### config.mk
export PLATFORM = asap7
export DESIGN_NAME = out_display_unit
export DESIGN_NICKNAME = d
export VERILOG_FILES = /design/src/rtl/out_display_unit.sv
export SDC_FILE = /design/constraint.sdc
export NUM_CORES = 1
export LEC_CHECK = 0
export ABC_CLOCK_PERIOD_IN_PS = 935
export BUFFER_PORTS_ARGS = -buffer_cell BUFx2_ASAP7_75t_R
export CORE_UTILIZATION = 40
export CORNER = TC
export CTS_CLUSTER_SIZE = 10
export DETAILED_ROUTE_END_ITERATION = 8
export SETUP_SLACK_MARGIN = 30.0
export SYNTH_ARGS = -nofsm -noshare
export SYNTH_HDL_FRONTEND = slang
export SYNTH_SLANG_ARGS = --single-unit
### constraint.sdc
# times in ps, capacitances in fF
create_clock -name clock -period 935 [get_ports clock]
set_input_delay 187 -clock clock [delete_from_list [all_inputs] [get_ports clock]]
set_output_delay 187 -clock clock [all_outputs]
set_load 1 [all_outputs]
### src/rtl/out_display_unit.sv
// Output-port slot file with an 8-digit multiplexed hex 7-segment display.
// Captures processor OUT strobes and scans two selected slots onto the digits.
module out_display_unit #(
    parameter int SCAN_DIV = 1000,
    parameter int BLANK    = 4
) (
    input  logic        clock,
    input  logic        reset,
    input  logic        outdisplay,
    input  logic [2:0]  outsel,
    input  logic [15:0] outval1,
    input  logic [15:0] outval2,
    input  logic [1:0]  page,
    input  logic [2:0]  rd_sel,
    output logic [15:0] rd_data,
    output logic [15:0] aux_q,
    output logic [7:0]  valid,
    output logic        updated,
    output logic [7:0]  an,
    output logic [7:0]  seg
);

    logic [15:0] slot_q [8];
    logic [7:0]  valid_q;
    logic [15:0] aux_q_r;
    logic        updated_q;
    logic [15:0] pre_q, pre_d;
    logic [2:0]  digit_q, digit_d;
    logic [7:0]  an_q, an_d;
    logic [7:0]  seg_q, seg_d;

    logic        pre_wrap;
    logic [2:0]  dsel;
    logic [15:0] dword;
    logic [3:0]  nib;
    logic        dp_on;

    function automatic logic [6:0] hex7(input logic [3:0] v);
        logic [6:0] r;
        case (v)
            4'h0: r = 7'b1000000;
            4'h1: r = 7'b1111001;
            4'h2: r = 7'b0100100;
            4'h3: r = 7'b0110000;
            4'h4: r = 7'b0011001;
            4'h5: r = 7'b0010010;
            4'h6: r = 7'b0000010;
            4'h7: r = 7'b1111000;
            4'h8: r = 7'b0000000;
            4'h9: r = 7'b0010000;
            4'hA: r = 7'b0001000;
            4'hB: r = 7'b0000011;
            4'hC: r = 7'b1000110;
            4'hD: r = 7'b0100001;
            4'hE: r = 7'b0000110;
            default: r = 7'b0001110;
        endcase
        return r;
    endfunction

    // Slot file, valid map and strobe capture
    always_ff @(posedge clock or posedge reset) begin
        if (reset) begin
            for (int i = 0; i < 8; i++) slot_q[i] <= '0;
            valid_q   <= '0;
            aux_q_r   <= '0;
            updated_q <= 1'b0;
        end else begin
            updated_q <= outdisplay;
            if (outdisplay) begin
                slot_q[outsel]  <= outval1;
                valid_q[outsel] <= 1'b1;
                aux_q_r         <= outval2;
            end
        end
    end

    assign pre_wrap = (pre_q == 16'(SCAN_DIV - 1));

    always_comb begin
        pre_d   = pre_wrap ? '0 : pre_q + 16'd1;
        digit_d = pre_wrap ? digit_q + 3'd1 : digit_q;
    end

    // Digits 0-3 come from slot 2*page, digits 4-7 from slot 2*page+1
    assign dsel  = {page, digit_q[2]};
    assign dword = slot_q[dsel];
    assign nib   = dword[{digit_q[1:0], 2'b00} +: 4];
    assign dp_on = (digit_q[1:0] == 2'd0) && valid_q[dsel];

    always_comb begin
        an_d  = (pre_q < 16'(BLANK)) ? 8'hFF : ~(8'd1 << digit_q);
        seg_d = {~dp_on, hex7(nib)};
    end

    always_ff @(posedge clock or posedge reset) begin
        if (reset) begin
            pre_q   <= '0;
            digit_q <= '0;
            an_q    <= 8'hFF;
            seg_q   <= 8'hFF;
        end else begin
            pre_q   <= pre_d;
            digit_q <= digit_d;
            an_q    <= an_d;
            seg_q   <= seg_d;
        end
    end

    assign rd_data = slot_q[rd_sel];
    assign aux_q   = aux_q_r;
    assign valid   = valid_q;
    assign updated = updated_q;
    assign an      = an_q;
    assign seg     = seg_q;

endmodule

==> results.sh, run 1 <==
export IMPL_min_period_ps=725
export IMPL_syn_inst=1159
export IMPL_drc=0
export IMPL_synth_cell_types=42
export IMPL_fin_cells=1555
export IMPL_synth_top_cell_by_area="DFFASRHQNx1"
export IMPL_ys_seq_area_share_pct=44.6
export IMPL_maxSlewViolCount=0
export IMPL_worst_path_stages=6
export IMPL_path_class="input port to primary output"
export IMPL_hold_viol=0
export IMPL_rr_worst_depth=8
export IMPL_n_antenna_cell=0
export IMPL_port_buffers=99
export IMPL_fin_nets=1439
export IMPL_placedCellCount=1523
export IMPL_ioPinCount=100
export IMPL_yosys_warnings=2
export IMPL_clkSlewWorstSetupHoldPaths_ps=18
export IMPL_initial_utilization_pct=40.7
export IMPL_cts_buffer_depth=2
export IMPL_power_density_nw_per_um2=3780
export IMPL_yosysMostFrequentCell="NAND2x1"
export IMPL_leakagePower_nw=124
export IMPL_postCtsSetupBuffers=0
export IMPL_cts_tree="built"
export IMPL_ys_top_cells_by_count="247 x NAND2x1, 188 x DFFASRHQNx1, 173 x OA21x2"
export IMPL_syn_area_um2=160
export IMPL_holdPathStages=1
export IMPL_max_stage_delay_ps=120
export IMPL_cpLargestDelayFamily="buffers and inverters"
export IMPL_cpMaxStageDelayCell="INVx1"
export IMPL_rsz0062_at_grt="no"
export IMPL_wl_mm=3.81
export IMPL_synth_ff_type="DFFASRHQNx1"
export IMPL_wire_per_inst_um=2.45
export IMPL_slew_limit_headroom_pct=14.4
export IMPL_vias=11300
export IMPL_synth_seq_cells=188
export IMPL_fp_dieH_um=22.0
export IMPL_core_region_area_um2=393
export IMPL_dieArea_um2=483
export IMPL_syn_area_per_cell_um2=0.138
export IMPL_grt_use_total_pct=9.65
export IMPL_vias_per_cell=7.29
export IMPL_post_cts_resized=0
export IMPL_worstPathMaxFanout=29
export IMPL_ant_nets=0
export IMPL_setup_worst_path_start_class="input port"
export IMPL_rows=73
export IMPL_drive_above_1_share_pct=35.0
export IMPL_p_total_w=0.000676
export IMPL_grt_pass1_vias=10100
export IMPL_dpl_worst_slack_ps=221
export IMPL_place_gp_congestion=0.563
export IMPL_arrival_ps=538
export IMPL_worst_pin_slew_ps=274
export IMPL_cts_buffers_inserted=17
export IMPL_async_reset_ff_share_pct=100
export IMPL_htreeDepth=4
export IMPL_cts_root_buf="BUFx4"
export IMPL_critPathCaptureType="primary output"
export IMPL_worstSkewPairLatency_ps=89
export IMPL_fin_tns_setup_ps=0
export IMPL_post_route_period_util_pct=77.5
export IMPL_syn_to_final_growth_pct=12.1
export IMPL_cp_common_cell="BUFx2"
export IMPL_hpwl_mm=2.46
export IMPL_r2r_slack_ps=507
export IMPL_grt_pass1_wl_mm=5.77
export IMPL_drt_iter0_drc=216
export IMPL_postCtsHoldBufs=0
export IMPL_cp_required_ps=748
export IMPL_synthTopCellsByArea="DFFASRHQNx1 45%, NAND2x1 14%, OA21x2 11%"
export IMPL_power_ir_vdd_worst_v=0.00153
export IMPL_setup_ws_ps=210
export IMPL_synth_top_cell_area_share_pct=44.6
export IMPL_whs_ps=55.3
export IMPL_fillCellCount=2105
export IMPL_max_freq_mhz=1380
export IMPL_drt_pass1_iterations=4
export IMPL_min_path_type="register to register"
export IMPL_grt_overflow=0
export IMPL_skew_ps=5.94
export IMPL_path_cells="BUFx2 -> INVx1 -> OA211x2 -> OR3x1 -> OA21x2 -> BUFx2"
export IMPL_grt_max_degree=97
export IMPL_status="completed"
export IMPL_cts_sinks=188
export IMPL_maxCapViolCount=0
export IMPL_die_w_um=22.0
export IMPL_setup_violations=0
export IMPL_path_buf_inv=3
power by group:
part	switching (W)	internal [W]	leakage [nW]
Clock	0.0000942	0.000105	7.84
Combinational	0.0000822	0.000105	81.0
Sequential	0.0000361	0.000254	35.3
sequential cells by signal, summed over array words and instances (netlist names):
signal / cells
digit_q: 3
pre_q: 16
updated: 1
slot_q: 128
an: 8
seg: 8
aux_q: 16
valid: 8
through the flow:
stage	utilization, %	cell area [um2]
floorplan	-	168
global placement	44.2	174
detailed placement	44.2	174
CTS	45.6	179
global route	45.6	179
finish	45.6	179
layer usage:
metal / GRT usage, % / wire (um) / up-vias
M7: 0 / 0 / -
M6: 0 / 0 / 0
M5: 2.54 / 107 / 0
M4: 2.53 / 313 / 101
M3: 19.9 / 1920 / 590
M2: 22.1 / 1470 / 6506
M1: - / - / 4133
layout by cell type (no fill, tap or decap), types with 11 or more instances in the layout:
| cell type | n |
|---|---|
| NAND2x1 | 247 |
| DFFASRHQNx1 | 188 |
| TIEHIx1 | 188 |
| OA21x2 | 173 |
| INVx1 | 114 |
| BUFx2 | 99 |
| OA211x2 | 87 |
| AO21x1 | 57 |
| AND2x2 | 48 |
| OR3x1 | 47 |
| BUFx10 | 21 |
| OAI21x1 | 18 |
| OR2x2 | 15 |
| NOR2x1 | 14 |
| BUFx3 | 12 |
| AOI22x1 | 11 |
layout make-up:
| class | count | area (um2) | area share (%) |
|---|---|---|---|
| clock buffers | 23 | 4.53 | 2.53 |
| clock inverters | 9 | 0.889 | 0.497 |
| inverters | 117 | 5.23 | 2.92 |
| multi-input cells | 771 | 76.0 | 42.5 |
| flip-flops and latches | 188 | 71.3 | 39.8 |
| well taps | 146 | 4.26 | 2.38 |
| tie cells | 188 | 8.22 | 4.59 |
| repair buffers | 113 | 8.62 | 4.81 |
kinds of logic (layout without fill, tap and decap cells):
| kind of cell | count (synthesis) | in the layout | synth area share, % |
|---|---|---|---|
| compound gates | 358 | 358 | 23.9 |
| xor+xnor | 12 | 12 | 1.20 |
| fa+ha+maj | 1 | 1 | 0.0821 |
| buf+inv | 199 | 262 | 7.78 |
| flops | 188 | 188 | 44.6 |
| other cells | 1 | 188 | 0.0274 |
| simple gates | 400 | 400 | 22.4 |
final timing paths:
kind | startpoint | endpoint
hold / removal | valid[5] | valid[5]
setup reg to reg | digit_q[2] | seg[2]
max in group asynchronous | reset | seg[1]
setup / recovery | rd_sel[0] | rd_data[11]
hold reg to reg | valid[5] | valid[5]
min in group asynchronous | reset | aux_q[6]
worst register-to-register path, stage by stage, from the launching register on:
cell and delay [ps]:
DFFASRHQNx1 75, BUFx6f 57, OA211x2 80, OR3x1 30, AND3x1 20, OR4x1 62, INVx1 33, OA211x2 33
OR2x2 18
Power figures use the tool's default switching activity.
==> run 2: changes to the inputs <==
--- a/config.mk
+++ b/config.mk
@@ -5,7 +5,8 @@
 export SDC_FILE = /design/constraint.sdc
 export NUM_CORES = 1
 export LEC_CHECK = 0
-export ABC_CLOCK_PERIOD_IN_PS = 935
+export ABC_AREA = 1
+export ABC_CLOCK_PERIOD_IN_PS = 710
 export BUFFER_PORTS_ARGS = -buffer_cell BUFx2_ASAP7_75t_R
 export CORE_UTILIZATION = 40
 export CORNER = TC
==> constraint.sdc (replaced) <==
# times in ps, capacitances in fF
create_clock -name clock -period 710 [get_ports clock]
set_input_delay 142 -clock clock [delete_from_list [all_inputs] [get_ports clock]]
set_output_delay 142 -clock clock [all_outputs]
set_load 1 [all_outputs]
==> run 2 against run 1 <==
Compared with the run above: register-to-register slack lost 220 ps; die area grew 2.4%; clock-buffer cell count shrank 5; setup slack lost 35 ps; largest cell class unchanged; highest routed layer is now M6; sequential share of layout area shrank 0.85 points; via count grew 2.0%; cell count grew 3.7%; total power grew 25%; synthesized area grew 2.6%.
==> results.sh, run 2 <==
export IMPL_grt_pass1_vias=10300
export IMPL_cp_required_ps=568
export IMPL_drt_iter0_drc=229
export IMPL_clkSlewWorstSetupHoldPaths_ps=18
export IMPL_cts_root_buf="BUFx4"
export IMPL_endpoint="rd_data[15]"
export IMPL_regMostFlops="slot_q"
export IMPL_slew_limit_headroom_pct=20.5
export IMPL_die_w_um=22.2
export IMPL_worst_pin_slew_ps=254
export IMPL_cts_sinks=188
export IMPL_yosys_warnings=2
export IMPL_skew_ps=7.06
export IMPL_hold_viol=0
export IMPL_cts_tree="built"
export IMPL_syn_area_um2=164
export IMPL_dieArea_um2=495
export IMPL_drt_pass1_iterations=3
export IMPL_worstPathMaxFanout=20
export IMPL_place_gp_congestion=0.549
export IMPL_fin_nets=1495
export IMPL_hpwl_mm=2.35
export IMPL_fin_tns_setup_ps=0
export IMPL_synthTopCellsByArea="DFFASRHQNx1 43%, AO21x1 14%, NOR2x1 7.5%"
export IMPL_leakagePower_nw=120
export IMPL_arrival_ps=393
export IMPL_critPathLaunch="rd_sel[1]"
export IMPL_drive_above_1_share_pct=18.9
export IMPL_rsz0062_at_grt="no"
export IMPL_regArea_um2=71.3
export IMPL_syn_inst=1215
export IMPL_synth_top_cell_by_area="DFFASRHQNx1"
export IMPL_fillCellCount=2174
export IMPL_synth_top_cell_area_share_pct=43.5
export IMPL_utilization_pct=45.3
export IMPL_syn_area_per_cell_um2=0.135
export IMPL_ioPinCount=100
export IMPL_port_buffers=99
export IMPL_r2r_end="seg[1]"
export IMPL_grt_overflow=0
export IMPL_fp_dieH_um=22.2
export IMPL_status="completed"
export IMPL_critPathCaptureType="primary output"
export IMPL_yosysMostFrequentCell="AO21x1"
export IMPL_multi_input_area_um2=79.0
export IMPL_layout_common_cells="261 x AO21x1, 188 x DFFASRHQNx1, 188 x TIEHIx1, 140 x NOR2x1"
export IMPL_setup_ws_ps=175
export IMPL_wl_mm=3.83
export IMPL_maxSlewViolCount=0
export IMPL_postCtsHoldBufs=0
export IMPL_power_ir_vdd_worst_v=0.00172
export IMPL_post_route_period_util_pct=75.3
export IMPL_grt_pass1_wl_mm=5.83
export IMPL_rr_worst_depth=11
export IMPL_drc=0
export IMPL_dpl_worst_slack_ps=176
export IMPL_min_period_ps=535
export IMPL_cts_buffers_inserted=17
export IMPL_ys_seq_area_share_pct=43.5
export IMPL_max_freq_mhz=1870
export IMPL_r2r_slack_ps=288
export IMPL_setup_violations=0
export IMPL_initial_utilization_pct=40.6
export IMPL_power_density_nw_per_um2=4630
export IMPL_layout_commonest_cell="AO21x1"
export IMPL_min_path_type="register to register"
export IMPL_synth_seq_cells=188
export IMPL_path_class="input port to primary output"
export IMPL_syn_to_final_growth_pct=11.6
export IMPL_vias=11600
export IMPL_synth_cell_types=32
export IMPL_worstSkewPairLatency_ps=91
export IMPL_n_antenna_cell=0
export IMPL_grt_max_degree=80
export IMPL_p_total_w=0.000848
export IMPL_wire_per_inst_um=2.37
export IMPL_grt_use_total_pct=9.36
export IMPL_core_region_area_um2=404
export IMPL_htreeDepth=4
export IMPL_ys_top_cells_by_count="261 x AO21x1, 188 x DFFASRHQNx1, 140 x NOR2x1"
export IMPL_ant_nets=0
export IMPL_post_cts_resized=0
export IMPL_reg2reg_from="digit_q[2]"
export IMPL_rows=74
export IMPL_synth_ff_type="DFFASRHQNx1"
export IMPL_cts_buffer_depth=2
export IMPL_async_reset_ff_share_pct=100
export IMPL_postCtsSetupBuffers=0
export IMPL_vias_per_cell=7.16
export IMPL_maxCapViolCount=0
export IMPL_largest_reg_flops=128
export IMPL_setup_worst_path_start_class="input port"
## run 2: cell types whose count changed in the layout (fill, tap and decap cells not counted), sizes merged, moves of 79 or more
cell	delta
AO21	+203
NOR2	+133
NAND2	-126
OA21	-113
OA211	-87
AOI21	+79
## run 2: worst min path at each step
stage,from,to,slack [ps],depth (start not counted)
2_1_floorplan,pre_q[0],pre_q[0],51,0
3_3_place_gp,pre_q[0],pre_q[0],52,0
3_5_place_dp,pre_q[0],pre_q[0],53,0
4_1_cts,pre_q[0],pre_q[0],55,0
5_1_grt,pre_q[0],pre_q[0],57,0
6_report,pre_q[0],pre_q[0],55,0
## run 2: cells by family (layout without fill, tap and decap cells)
kind of cell	count (synthesis)	count (layout)	share of synthesized area (%)
compound gates	475	475	28.7
simple gates	332	332	18.4
buf+inv	208	271	8.36
flops	188	188	43.5
xor+xnor	11	11	1.08
other cells	1	188	0.0267
## run 2: critical path, cell delays in order
cell and delay (ps):
BUFx2 18, INVx1 56, BUFx3 62, AO21x1 26
AO21x1 16, AO21x1 22, OAI21x1 14, BUFx2 31
## run 2: power breakdown
group / total [W] / switching [W] / internal [W]
Sequential: 0.000370 / 0.0000482 / 0.000322
Combinational: 0.000226 / 0.000115 / 0.000111
Clock: 0.000252 / 0.000135 / 0.000117
Total: 0.000848 / 0.000298 / 0.000550
## run 2: area by class of cell
class / instances / share of cell area, %
clock buffer: 18 / 1.94
clock inverter: 14 / 1.09
inverter: 124 / 3.12
multi-input combinational: 818 / 43.2
sequential: 188 / 39.0
tap: 148 / 2.36
tie: 188 / 4.49
timing repair buffer: 115 / 4.90
## run 2: per-stage QoR
stage | instance area (um2) | hold WS (ps) | instances
floorplan | 172 | 50.9 | 1402
global placement | 177 | 52.3 | 1581
detailed placement | 177 | 52.7 | 1581
CTS | 183 | 54.6 | 1613
global route | 183 | 56.9 | 1613
finish | 183 | 55.1 | 1613
## run 2: layer usage
| layer | global-route usage (%) | part of all wire (%) | wire [um] |
|---|---|---|---|
| M2 | 21.8 | 39 | 1490 |
| M3 | 19.4 | 50 | 1930 |
| M4 | 2.42 | 8.8 | 337 |
| M5 | 1.99 | 1.8 | 67 |
| M7 | 0 | 0 | 0 |
| M6 | 0 | 0.026 | 1 |
==> run 3: changes to the inputs <==
--- a/config.mk
+++ b/config.mk
@@ -5,8 +5,8 @@
 export SDC_FILE = /design/constraint.sdc
 export NUM_CORES = 1
 export LEC_CHECK = 0
-export ABC_AREA = 1
-export ABC_CLOCK_PERIOD_IN_PS = 710
+export ABC_AREA = 0
+export ABC_CLOCK_PERIOD_IN_PS = 520
 export BUFFER_PORTS_ARGS = -buffer_cell BUFx2_ASAP7_75t_R
 export CORE_UTILIZATION = 40
 export CORNER = TC
==> constraint.sdc (replaced) <==
# times in ps, capacitances in fF
create_clock -name clock -period 520 [get_ports clock]
set_input_delay 104 -clock clock [delete_from_list [all_inputs] [get_ports clock]]
set_output_delay 104 -clock clock [all_outputs]
set_load 1 [all_outputs]
==> run 3 against run 2 <==
Compared with the run above: combinational power grew 50%; critical endpoint is now rd_data[4]; register-to-register slack lost 200 ps; via count shrank 0.93%; largest cell class unchanged.
==> results.sh, run 3 (synthesis gave the netlist of run 1 again) <==
export IMPL_status="completed"
export IMPL_ant_nets=0
export IMPL_cp_common_cell="BUFx2"
export IMPL_syn_to_final_growth_pct=12.9
export IMPL_use_m4_pct=2.26
export IMPL_grt_overflow=0
export IMPL_rr_worst_depth=9
export IMPL_worstSkewPairLatency_ps=90
export IMPL_worst_pin_slew_ps=276
export IMPL_clkSlewWorstSetupHoldPaths_ps=18
export IMPL_slew_limit_headroom_pct=13.7
export IMPL_min_path_type="input port to register"
export IMPL_ioPinCount=100
export IMPL_min_period_ps=462
export IMPL_clkPwrFrac_pct=28.6
export IMPL_cpMaxStageDelayCell="OA211x2"
export IMPL_hpwl_mm=2.55
export IMPL_fp_dieH_um=22.0
export IMPL_p_int_w=0.000822
export IMPL_core_region_area_um2=393
export IMPL_p_sw_w=0.000384
export IMPL_skew_ps=7.26
export IMPL_cts_buffer_depth=2
export IMPL_power_ir_vdd_worst_v=0.00255
export IMPL_placed_area_um2=175
export IMPL_max_stage_delay_ps=82
export IMPL_drc=0
export IMPL_setup_violations=0
export IMPL_reg2reg_from="digit_q[2]"
export IMPL_cp_required_ps=416
export IMPL_rsz0062_at_grt="no"
export IMPL_critPathCaptureType="primary output"
export IMPL_postCtsHoldBufs=0
export IMPL_top_usage_layer="M2"
export IMPL_r2r_slack_ps=86
export IMPL_maxCapViolCount=0
export IMPL_initial_utilization_pct=40.7
export IMPL_setup_worst_path_start_class="input port"
export IMPL_post_route_period_util_pct=88.8
export IMPL_worstPathMaxFanout=83
export IMPL_use_m3_pct=19.6
export IMPL_postCtsSetupBuffers=0
export IMPL_rows=73
export IMPL_arrival_ps=358
export IMPL_hold_viol=0
export IMPL_cts_buffers_inserted=17
export IMPL_grt_max_degree=106
export IMPL_cts_root_buf="BUFx4"
export IMPL_m2_usage_pct=22.9
export IMPL_maxSlewViolCount=0
export IMPL_drt_pass1_iterations=4
export IMPL_wl_mm=3.82
export IMPL_max_freq_mhz=2170
export IMPL_power_density_nw_per_um2=6690
export IMPL_drt_iter0_drc=305
export IMPL_largest_reg_flops=128
export IMPL_port_buffers=99
export IMPL_grt_pass1_wl_mm=5.79
export IMPL_path_cells="BUFx2 -> BUFx6f -> OA211x2 -> OR3x1 -> OA21x2 -> BUFx2"
export IMPL_holdPathEnd="updated"
export IMPL_sequentialPowerShare_pct=43.4
export IMPL_stdcell_area_um2=180
export IMPL_vias_per_cell=7.30
export IMPL_dieArea_um2=483
export IMPL_grt_use_total_pct=9.65
export IMPL_cts_sinks=188
export IMPL_path_class="input port to primary output"
export IMPL_post_cts_resized=0
export IMPL_grt_pass1_vias=10100
export IMPL_p_total_w=0.00121
export IMPL_min_from="outdisplay"
export IMPL_drive_above_1_share_pct=35.6
export IMPL_leakagePower_nw=126
export IMPL_die_w_um=22.0
export IMPL_layout_commonest_cell="NAND2x1"
export IMPL_place_gp_congestion=0.580
export IMPL_switching_share_pct=31.9
export IMPL_r2r_end="seg[2]"
export IMPL_cts_tree="built"
export IMPL_fin_nets=1452
export IMPL_regMostFlops="slot_q"
export IMPL_wire_per_inst_um=2.44
export IMPL_htreeDepth=4
export IMPL_fin_tns_setup_ps=0
export IMPL_holdPathStages=1
export IMPL_vias=11400
export IMPL_layout_common_cells="247 x NAND2x1, 188 x DFFASRHQNx1, 188 x TIEHIx1, 173 x OA21x2, 114 x INVx1"
export IMPL_combPwrFrac_pct=28.1
export IMPL_n_antenna_cell=0
-- run 3: cell count changes in the layout (fill, tap and decap cells not counted), sizes merged, moves of 9 or more --
cell   previous run  this run
AOI21            81         2
BUF             133       148
OR2               6        15
OA21             60       173
OR3               5        48
NAND2           122       248
AO21            261        58
OA211             0        87
AND2             33        49
INV             136       126
OAI21            67        18
NOR2            148        15
-- run 3: layout make-up --
cell class / count / area (um2)
Timing Repair Buffer: 126 / 9.99
Inverter: 117 / 5.23
Clock inverter: 10 / 1.18
Tie cell: 188 / 8.22
Clock buffer: 22 / 4.20
Fill cell: 2106 / 212
Multi-Input combinational cell: 771 / 76.0
Tap cell: 146 / 4.26
Sequential cell: 188 / 71.3
-- run 3: power groups by stage --
stage,combinational (W),sequential [W],clock [W]
after CTS,0.000338,0.000522,0.000350
after global placement,0.000334,0.000532,0
final,0.000338,0.000523,0.000345
after detailed placement,0.000337,0.000531,0
after global routing,0.000356,0.000527,0.000363
after floorplan,0.000286,0.000522,0
-- run 3: per-stage QoR --
stage | setup slack (ps) | hold slack (ps) | util [%] | std cells
floorplan | 44.6 | 53.4 | - | 1346
global placement | 57.8 | 55.6 | 44.6 | 1536
detailed placement | 52.3 | 55.4 | 44.6 | 1536
CTS | 85.0 | 15.3 | 45.9 | 1568
global route | 66.6 | 12.2 | 45.9 | 1568
finish | 58.2 | 20.1 | 45.9 | 1568
-- run 3: critical path, delay by kind of cell --
kind	cells	cell delay, ps
buffers and inverters	3	73
AND/OR/NAND/NOR	1	30
AO/OA/AOI/OAI	2	102
-- run 3: per-layer routing --
metal,routed length (um),up-vias
M2,1530,6586
M5,100,0
M7,0,-
M4,299,98
M3,1890,603
M6,0,0
M1,-,4159
-- run 3: how the worst max path moves through the flow --
stage | start | end | slack [ps] | cells past startpoint
finish | rd_sel[1] | rd_data[4] | 58 | 6
detailed placement | page[0] | seg[3] | 52 | 9
floorplan | reset | an[0] | 45 | 1
global placement | page[0] | seg[3] | 58 | 9
global route | rd_sel[1] | rd_data[0] | 67 | 6
CTS | rd_sel[1] | rd_data[4] | 85 | 6
